==> src/rtl/mem_region_pkg.sv <==
// Shared encodings and the reset-time address map for the memory region unit.
// The default map is exposed through index functions so tables of any depth can load it.
package mem_region_pkg;

    localparam int PERM_EN = 3;
    localparam int PERM_R  = 2;
    localparam int PERM_W  = 1;
    localparam int PERM_X  = 0;

    typedef enum logic [1:0] {
        SIZE_WORD = 2'b00,
        SIZE_HALF = 2'b01,
        SIZE_BYTE = 2'b10,
        SIZE_NONE = 2'b11
    } size_e;

    localparam int EXC_PERM = 0;
    localparam int EXC_MIS  = 1;

    localparam int STK_D_PERM = 0;
    localparam int STK_D_MIS  = 1;
    localparam int STK_I_EXE  = 2;
    localparam int STK_I_MIS  = 3;

    localparam int NUM_DEFAULT = 5;

    // Entries past the default map come up with perm=0, i.e. disabled.
    function automatic logic [31:0] def_base(input int idx);
        case (idx)
            0:       def_base = 32'h0000_2000;
            1:       def_base = 32'h0000_0100;
            2:       def_base = 32'h0000_0200;
            3:       def_base = 32'hEEEE_0000;
            4:       def_base = 32'hFFFF_F000;
            default: def_base = 32'h0000_0000;
        endcase
    endfunction

    function automatic logic [31:0] def_limit(input int idx);
        case (idx)
            0:       def_limit = 32'h0000_23FF;
            1:       def_limit = 32'h0000_0101;
            2:       def_limit = 32'h0000_02FF;
            3:       def_limit = 32'hEEEE_E0FF;
            4:       def_limit = 32'hFFFF_FFFF;
            default: def_limit = 32'h0000_0000;
        endcase
    endfunction

    function automatic logic [3:0] def_perm(input int idx);
        case (idx)
            0:       def_perm = 4'b1101;
            1:       def_perm = 4'b1110;
            2:       def_perm = 4'b1001;
            3:       def_perm = 4'b1010;
            4:       def_perm = 4'b1110;
            default: def_perm = 4'b0000;
        endcase
    endfunction

endpackage

==> src/rtl/mem_region_decode.sv <==
// Combinational region search: lowest enabled matching entry wins; no match gives zeros.
// Zero latency, no flow control of its own.
module mem_region_decode
    import mem_region_pkg::*;
#(
    parameter int ADDR_W      = 32,
    parameter int NUM_REGIONS = 8,
    parameter int DEV_W       = 4
) (
    input  logic [ADDR_W-1:0]                   addr,
    input  logic [NUM_REGIONS-1:0][ADDR_W-1:0]  base,
    input  logic [NUM_REGIONS-1:0][ADDR_W-1:0]  limit,
    input  logic [NUM_REGIONS-1:0][3:0]         perm,
    output logic                                hit,
    output logic [DEV_W-1:0]                    dev,
    output logic [ADDR_W-1:0]                   local_addr,
    output logic [3:0]                          hit_perm
);

    // Walk from the top so that a lower-index match overwrites a higher one.
    always_comb begin
        hit        = 1'b0;
        dev        = '0;
        local_addr = '0;
        hit_perm   = '0;
        for (int i = NUM_REGIONS - 1; i >= 0; i--) begin
            if (perm[i][PERM_EN] && (addr >= base[i]) && (addr <= limit[i])) begin
                hit        = 1'b1;
                dev        = DEV_W'(i + 1);
                local_addr = addr - base[i];
                hit_perm   = perm[i];
            end
        end
    end

endmodule

==> src/rtl/mem_region_unit.sv <==
// Programmable region table decoding a data and a fetch channel, one registered response each.
// One cycle accept-to-response; a channel stalls only while its response is held by the consumer.
module mem_region_unit
    import mem_region_pkg::*;
#(
    parameter int ADDR_W      = 32,
    parameter int NUM_REGIONS = 8,
    parameter int DEV_W       = 4,
    parameter int FAULT_CNT_W = 8
) (
    input  logic                   clk,
    input  logic                   rst_n,
    input  logic                   cfg_we,
    input  logic [3:0]             cfg_idx,
    input  logic [ADDR_W-1:0]      cfg_base,
    input  logic [ADDR_W-1:0]      cfg_limit,
    input  logic [3:0]             cfg_perm,
    input  logic                   d_req_valid,
    output logic                   d_req_ready,
    input  logic [ADDR_W-1:0]      d_addr,
    input  logic                   d_we,
    input  logic [1:0]             d_size,
    output logic                   d_rsp_valid,
    input  logic                   d_rsp_ready,
    output logic [DEV_W-1:0]       d_rsp_dev,
    output logic [ADDR_W-1:0]      d_rsp_local,
    output logic [1:0]             d_rsp_exc,
    input  logic                   i_req_valid,
    output logic                   i_req_ready,
    input  logic [ADDR_W-1:0]      i_addr,
    output logic                   i_rsp_valid,
    input  logic                   i_rsp_ready,
    output logic [DEV_W-1:0]       i_rsp_dev,
    output logic [ADDR_W-1:0]      i_rsp_local,
    output logic [1:0]             i_rsp_exc,
    output logic [3:0]             exc_sticky,
    input  logic                   exc_clear,
    output logic [FAULT_CNT_W-1:0] fault_cnt
);

    localparam int CW = FAULT_CNT_W + 1;

    logic [NUM_REGIONS-1:0][ADDR_W-1:0] tbl_base;
    logic [NUM_REGIONS-1:0][ADDR_W-1:0] tbl_limit;
    logic [NUM_REGIONS-1:0][3:0]        tbl_perm;

    always_ff @(posedge clk or negedge rst_n) begin
        if (!rst_n) begin
            for (int i = 0; i < NUM_REGIONS; i++) begin
                tbl_base[i]  <= ADDR_W'(def_base(i));
                tbl_limit[i] <= ADDR_W'(def_limit(i));
                tbl_perm[i]  <= def_perm(i);
            end
        end else begin
            for (int i = 0; i < NUM_REGIONS; i++) begin
                if (cfg_we && (cfg_idx == 4'(i))) begin
                    tbl_base[i]  <= cfg_base;
                    tbl_limit[i] <= cfg_limit;
                    tbl_perm[i]  <= cfg_perm;
                end
            end
        end
    end

    logic              d_hit, i_hit;
    logic [DEV_W-1:0]  d_dev, i_dev;
    logic [ADDR_W-1:0] d_local, i_local;
    logic [3:0]        d_perm, i_perm;

    mem_region_decode #(.ADDR_W(ADDR_W), .NUM_REGIONS(NUM_REGIONS), .DEV_W(DEV_W)) u_dec_d (
        .addr       (d_addr),
        .base       (tbl_base),
        .limit      (tbl_limit),
        .perm       (tbl_perm),
        .hit        (d_hit),
        .dev        (d_dev),
        .local_addr (d_local),
        .hit_perm   (d_perm)
    );

    mem_region_decode #(.ADDR_W(ADDR_W), .NUM_REGIONS(NUM_REGIONS), .DEV_W(DEV_W)) u_dec_i (
        .addr       (i_addr),
        .base       (tbl_base),
        .limit      (tbl_limit),
        .perm       (tbl_perm),
        .hit        (i_hit),
        .dev        (i_dev),
        .local_addr (i_local),
        .hit_perm   (i_perm)
    );

    // Each channel only consults the permission bits relevant to it.
    logic [4:0] perm_unused;
    assign perm_unused = {d_perm[PERM_EN], d_perm[PERM_X], i_perm[PERM_EN], i_perm[PERM_R], i_perm[PERM_W]};

    logic       d_fire, i_fire;
    logic       d_perm_fault, d_mis, i_exe_fault, i_mis;
    logic [1:0] d_exc, i_exc;

    assign d_req_ready = !d_rsp_valid || d_rsp_ready;
    assign i_req_ready = !i_rsp_valid || i_rsp_ready;
    assign d_fire      = d_req_valid && d_req_ready;
    assign i_fire      = i_req_valid && i_req_ready;

    assign d_perm_fault = (d_size != SIZE_NONE) && d_hit &&
                          (d_we ? !d_perm[PERM_W] : !d_perm[PERM_R]);
    assign d_mis        = ((d_size == SIZE_WORD) && (d_addr[1:0] != 2'b00)) ||
                          ((d_size == SIZE_HALF) && d_addr[0]);
    assign i_exe_fault  = !i_hit || !i_perm[PERM_X];
    assign i_mis        = (i_addr[1:0] != 2'b00);

    always_comb begin
        d_exc           = '0;
        d_exc[EXC_PERM] = d_perm_fault;
        d_exc[EXC_MIS]  = d_mis;
        i_exc           = '0;
        i_exc[EXC_PERM] = i_exe_fault;
        i_exc[EXC_MIS]  = i_mis;
    end

    always_ff @(posedge clk or negedge rst_n) begin
        if (!rst_n) begin
            d_rsp_valid <= 1'b0;
            d_rsp_dev   <= '0;
            d_rsp_local <= '0;
            d_rsp_exc   <= '0;
        end else if (d_fire) begin
            d_rsp_valid <= 1'b1;
            d_rsp_dev   <= d_dev;
            d_rsp_local <= d_local;
            d_rsp_exc   <= d_exc;
        end else if (d_rsp_ready) begin
            d_rsp_valid <= 1'b0;
        end
    end

    always_ff @(posedge clk or negedge rst_n) begin
        if (!rst_n) begin
            i_rsp_valid <= 1'b0;
            i_rsp_dev   <= '0;
            i_rsp_local <= '0;
            i_rsp_exc   <= '0;
        end else if (i_fire) begin
            i_rsp_valid <= 1'b1;
            i_rsp_dev   <= i_dev;
            i_rsp_local <= i_local;
            i_rsp_exc   <= i_exc;
        end else if (i_rsp_ready) begin
            i_rsp_valid <= 1'b0;
        end
    end

    logic [3:0]    sticky_set;
    logic          d_fault, i_fault;
    logic [CW-1:0] cnt_sum;

    always_comb begin
        sticky_set             = '0;
        sticky_set[STK_D_PERM] = d_fire && d_perm_fault;
        sticky_set[STK_D_MIS]  = d_fire && d_mis;
        sticky_set[STK_I_EXE]  = i_fire && i_exe_fault;
        sticky_set[STK_I_MIS]  = i_fire && i_mis;
    end

    assign d_fault = d_fire && (d_perm_fault || d_mis);
    assign i_fault = i_fire && (i_exe_fault || i_mis);
    assign cnt_sum = {1'b0, fault_cnt} + CW'(d_fault) + CW'(i_fault);

    // Clear is applied before the OR so a same-cycle fault still lands.
    always_ff @(posedge clk or negedge rst_n) begin
        if (!rst_n) begin
            exc_sticky <= '0;
            fault_cnt  <= '0;
        end else begin
            exc_sticky <= (exc_clear ? 4'b0000 : exc_sticky) | sticky_set;
            fault_cnt  <= cnt_sum[FAULT_CNT_W] ? {FAULT_CNT_W{1'b1}} : cnt_sum[FAULT_CNT_W-1:0];
        end
    end

endmodule

==> config.mk <==
export PLATFORM = ihp-sg13g2
export DESIGN_NAME = mem_region_unit
export DESIGN_NICKNAME = d
export VERILOG_FILES = /design/src/rtl/mem_region_pkg.sv /design/src/rtl/mem_region_decode.sv /design/src/rtl/mem_region_unit.sv
export SDC_FILE = /design/constraint.sdc
export NUM_CORES = 2
export LEC_CHECK = 0
export BUFFER_PORTS_ARGS = -buffer_cell sg13g2_buf_2
export CORE_AREA = 22 22 484 487
export CTS_CLUSTER_DIAMETER = 40
export DETAILED_ROUTE_END_ITERATION = 10
export DIE_AREA = 0 0 506 509
export PLACE_DENSITY = 0.83
export SKIP_LAST_GASP = 1
export SLEW_MARGIN = 20
export SYNTH_ARGS = -nofsm -noshare
export SYNTH_HDL_FRONTEND = slang
export SYNTH_SLANG_ARGS = --single-unit
==> constraint.sdc <==
create_clock -name clk -period 2.8 [get_ports clk]
set_input_delay 0.28 -clock clk [delete_from_list [all_inputs] [get_ports clk]]
set_output_delay 0.28 -clock clk [all_outputs]
set_load 0.02 [all_outputs]
==> results.md <==
* Synth Flop Type: dfrbpq_1
* First-pass GRT wire length at ~800 mm
* Static leakage at about 4900 nW
* R2r setup slk at -1.17 ns
* Rows at 122
* Crit. End Element: register
* Synth area leaders: dfrbpq_1, o21ai_1, xnor2_1, nand2_1, buf_1
* Pre-CTS setup slack at -1.12 ns
* Clock-pin slew on the worst setup and hold paths at 0.02 ns
* Mux cell area share after synthesis at 0.0485
* Final hold vios at 0
* First DRT Iteration DRCs at 23100
* CORE AREA at around 210000 um^2
* Clock skew at 0.198 ns
* Vias/cell at 8.48
* Setup Viol. Count Final at 84
* Gpl congestion at 0.769
* Synthesized instance count at just over 10000
* Layout cell share with drive strength beyond 1 at 0.135
* Fin. max-slew vios at 0
* Top cells by count, synth: nand2_1, o21ai_1, buf_1, nor2_1, xnor2_1
* Layout area overhead at 30.0%
* Die width at 506 um
* Maximum VDD drop at 0.0214 V
* Root buf cell: buf_16
* Yosys warnings at 1
* Antenna-violating nets left at 0
* Simple-Gate Fraction of Synth Area at 0.258
* CP Launch Type: register
* Worst Path Max Fanout at 6
* HP Class: in -> reg
* Biggest area consumer among synthesized cells: dfrbpq_1
* Post-synth net total at 10300
* Fmax at 252 MHz
* Hpwl dp at 413 mm
* Unrepaired setup endpoints after global routing: yes
* Period Utilization, post-route at 1.42
* Num CTS Buffers at between 200 and 250
* Final Critical Period at 3.97 ns
* # Max-Cap Violations at 0
* Total grt overflow at 0
* Cells after DPL at 12400
* Max Used Layer: Metal5
* Failing checks: design-rule violations, max-fanout violations, negative setup slack
* Via count at roughly 110k
* Relative slew slack at 0.639
* Finished Cell Area at 163000 um^2
* Power Dens Cells at 407 nW/um^2
* FF+latch area at 31100 um^2
* Top-Level Pins at approximately 240
* Routed wl Metal3 at between 200 and 250 mm
* Post-Syn Area at roughly 130000 um^2
* Top-area cell type share of the netlist area at 0.248
* Compound-Gate Fraction of Synth Area at 0.198
* Register bit total from synthesis at ~630
* Post-synthesis sequential area ratio at 0.248
* Largest family of logic cells by synthesized area: simple AND/OR/NAND/NOR gates
* Vias in the first global route at approximately 90000
* TAP cells at 0
* Most frequent cell after synthesis: nand2_1
* DRC Markers at 24
* Power, Total at between 0.06 and 0.07 W
* Buffers on Ports at between 200 and 250
* Count of different cell masters after synthesis at 40
* Multi-input gate area at 79800 um^2
* Critical path data arrival time at ~4.4 ns
* Initial core utilization at 0.587
* N_diodes at 0
* Overall routed net length at 626 mm
* Post-place instance area at 144000 um^2
* Xor/xnor share of the synthesized area at 0.125
* CTS tree: built
* Avg WL per Cell at 47.6 um
* Final Worst Setup Slack at -1.17 ns
* Mapped Avg Cell Area at 12.3 um^2
* First-pass DRT Iterations at 11
* Worst-Margin Slew at 0.906 ns
* Nets at 13200
* Longest Clk Path Bufs at 4
* Skew-Pair Late Insertion Delay at 0.62 ns
* Largest net degree at the start of global routing at 17
* CTS Sinks at 634
* Initial antenna violation count at 2
* Finished Layout Cells at 13100
* FILL cells at 7343
* Critical path type: reg -> reg
* Req. time, crit path at 3.26 ns
* Die area at 258000 um^2
* Max-fanout violation count at 1
* Metal4 wire length at 182 mm
* WL Metal2 at 187 mm
* CTS H-tree depth at 5
* Status: finished with violations
* Global Route Usage Sum at 0.272
* Die Height at 509 um
registers in the layout (all words and copies together) (netlist names):
signal / cells
exc_sticky: 4
i_rsp_exc: 2
d_rsp_dev: 4
d_rsp_exc: 2
i_rsp_valid: 1
tbl_base: 256
i_rsp_local: 32
i_rsp_dev: 4
fault_cnt: 8
d_rsp_valid: 1
tbl_limit: 256
tbl_perm: 32
d_rsp_local: 32
layer usage:
layer	global-route usage	vias to the layer above
Metal1	-	40200
Metal2	0.551	47000
Metal5	0.0216	-
Metal3	0.390	18900
Metal4	0.156	5383
cell type report:
class,count,area share
timing repair buffer,4147,0.231
multi-input combinational,7632,0.491
sequential,634,0.191
clock inverter,70,0.00330
inverter,404,0.0137
clock buffer,262,0.0692
report_power, final:
group	internal, W	switching (W)
clock	0.0130	0.00530
combinational	0.0117	0.0187
sequential	0.0153	0.00215
metrics by stage:
stage / hold WS (ns) / TNS [ns] / util
4_1_cts: 0.00170 / -29.13 / 0.750
3_5_place_dp: 0.276 / -66.58 / 0.676
6_report: 0.0970 / -74.39 / 0.763
5_1_grt: 0.0686 / -67.81 / 0.763
2_1_floorplan: 0.262 / -0.283 / -
3_3_place_gp: 0.271 / -59.63 / 0.676
critical path, stage by stage (launching register included):
cell and delay, ns:
dfrbpq_1 0.23, buf_2 0.15, nor2b_1 0.10, a21o_1 0.17, a22oi_1 0.25, nand4_1 0.28, a21oi_2 0.20, nor3_1 0.11
a221oi_1 0.25, buf_1 0.14, o21ai_1 0.10, buf_2 0.12, a22oi_1 0.16, buf_1 0.13, or2_2 0.15, nand4_1 0.25
o21ai_1 0.16, nand4_1 0.19, buf_4 0.13, and2_2 0.12, buf_1 0.08, o21ai_1 0.14, buf_2 0.13, a22oi_1 0.05
path summary, 6_finish.rpt:
check | startpoint | end | cells after the start
max in group asynchronous | rst_n | d_rsp_local[18] | 6
max | tbl_base[39] | fault_cnt[6] | 23
min reg2reg | i_rsp_exc[0] | i_rsp_exc[0] | 2
max reg2reg | tbl_base[39] | fault_cnt[6] | 23
min | cfg_base[22] | tbl_base[150] | 2
min in group asynchronous | rst_n | tbl_limit[13] | 2
placed cells by master, fill, tap and decap left out, drive strengths merged, types with 30 or more instances in the layout:
master | netlist | routed
a221oi | 299 | 299
nor2 | 822 | 822
inv | 404 | 474
nor2b | 254 | 254
buf | 1468 | 4349
or2 | 112 | 112
or3 | 44 | 44
nor4 | 120 | 120
nand4 | 132 | 132
nand3b | 59 | 59
and4 | 30 | 30
xor2 | 408 | 408
a22oi | 235 | 235
dlygate4sd3 | 0 | 60
nand2 | 1113 | 1113
xnor2 | 668 | 668
nand3 | 248 | 248
and2 | 133 | 133
dfrbpq | 634 | 634
a21o | 176 | 176
and3 | 55 | 55
o21ai | 1073 | 1073
nand2b | 404 | 404
mux2 | 334 | 334
a21oi | 652 | 652
nor3 | 234 | 234
kinds of logic (layout without fill, tap and decap cells):
group	count (synthesis)	count (layout)
AO/OA/AOI/OAI	2435	2435
multiplexers	334	334
flip-flops	634	634
buffers and inverters	1872	4883
AND/OR/NAND/NOR	3787	3787
XOR/XNOR	1076	1076
repair_timing:
| action | CTS | global route |
|---|---|---|
| pin swaps | 182 | 248 |
| hold buffers | 44 | 16 |
| endpoints found under the setup margin | 84 | 84 |
| endpoints found under the hold margin | 189 | 88 |
| setup buffers | 251 | 166 |
| resized for setup | 276 | 257 |
No activity file was read; power rests on OpenSTA's default activity.
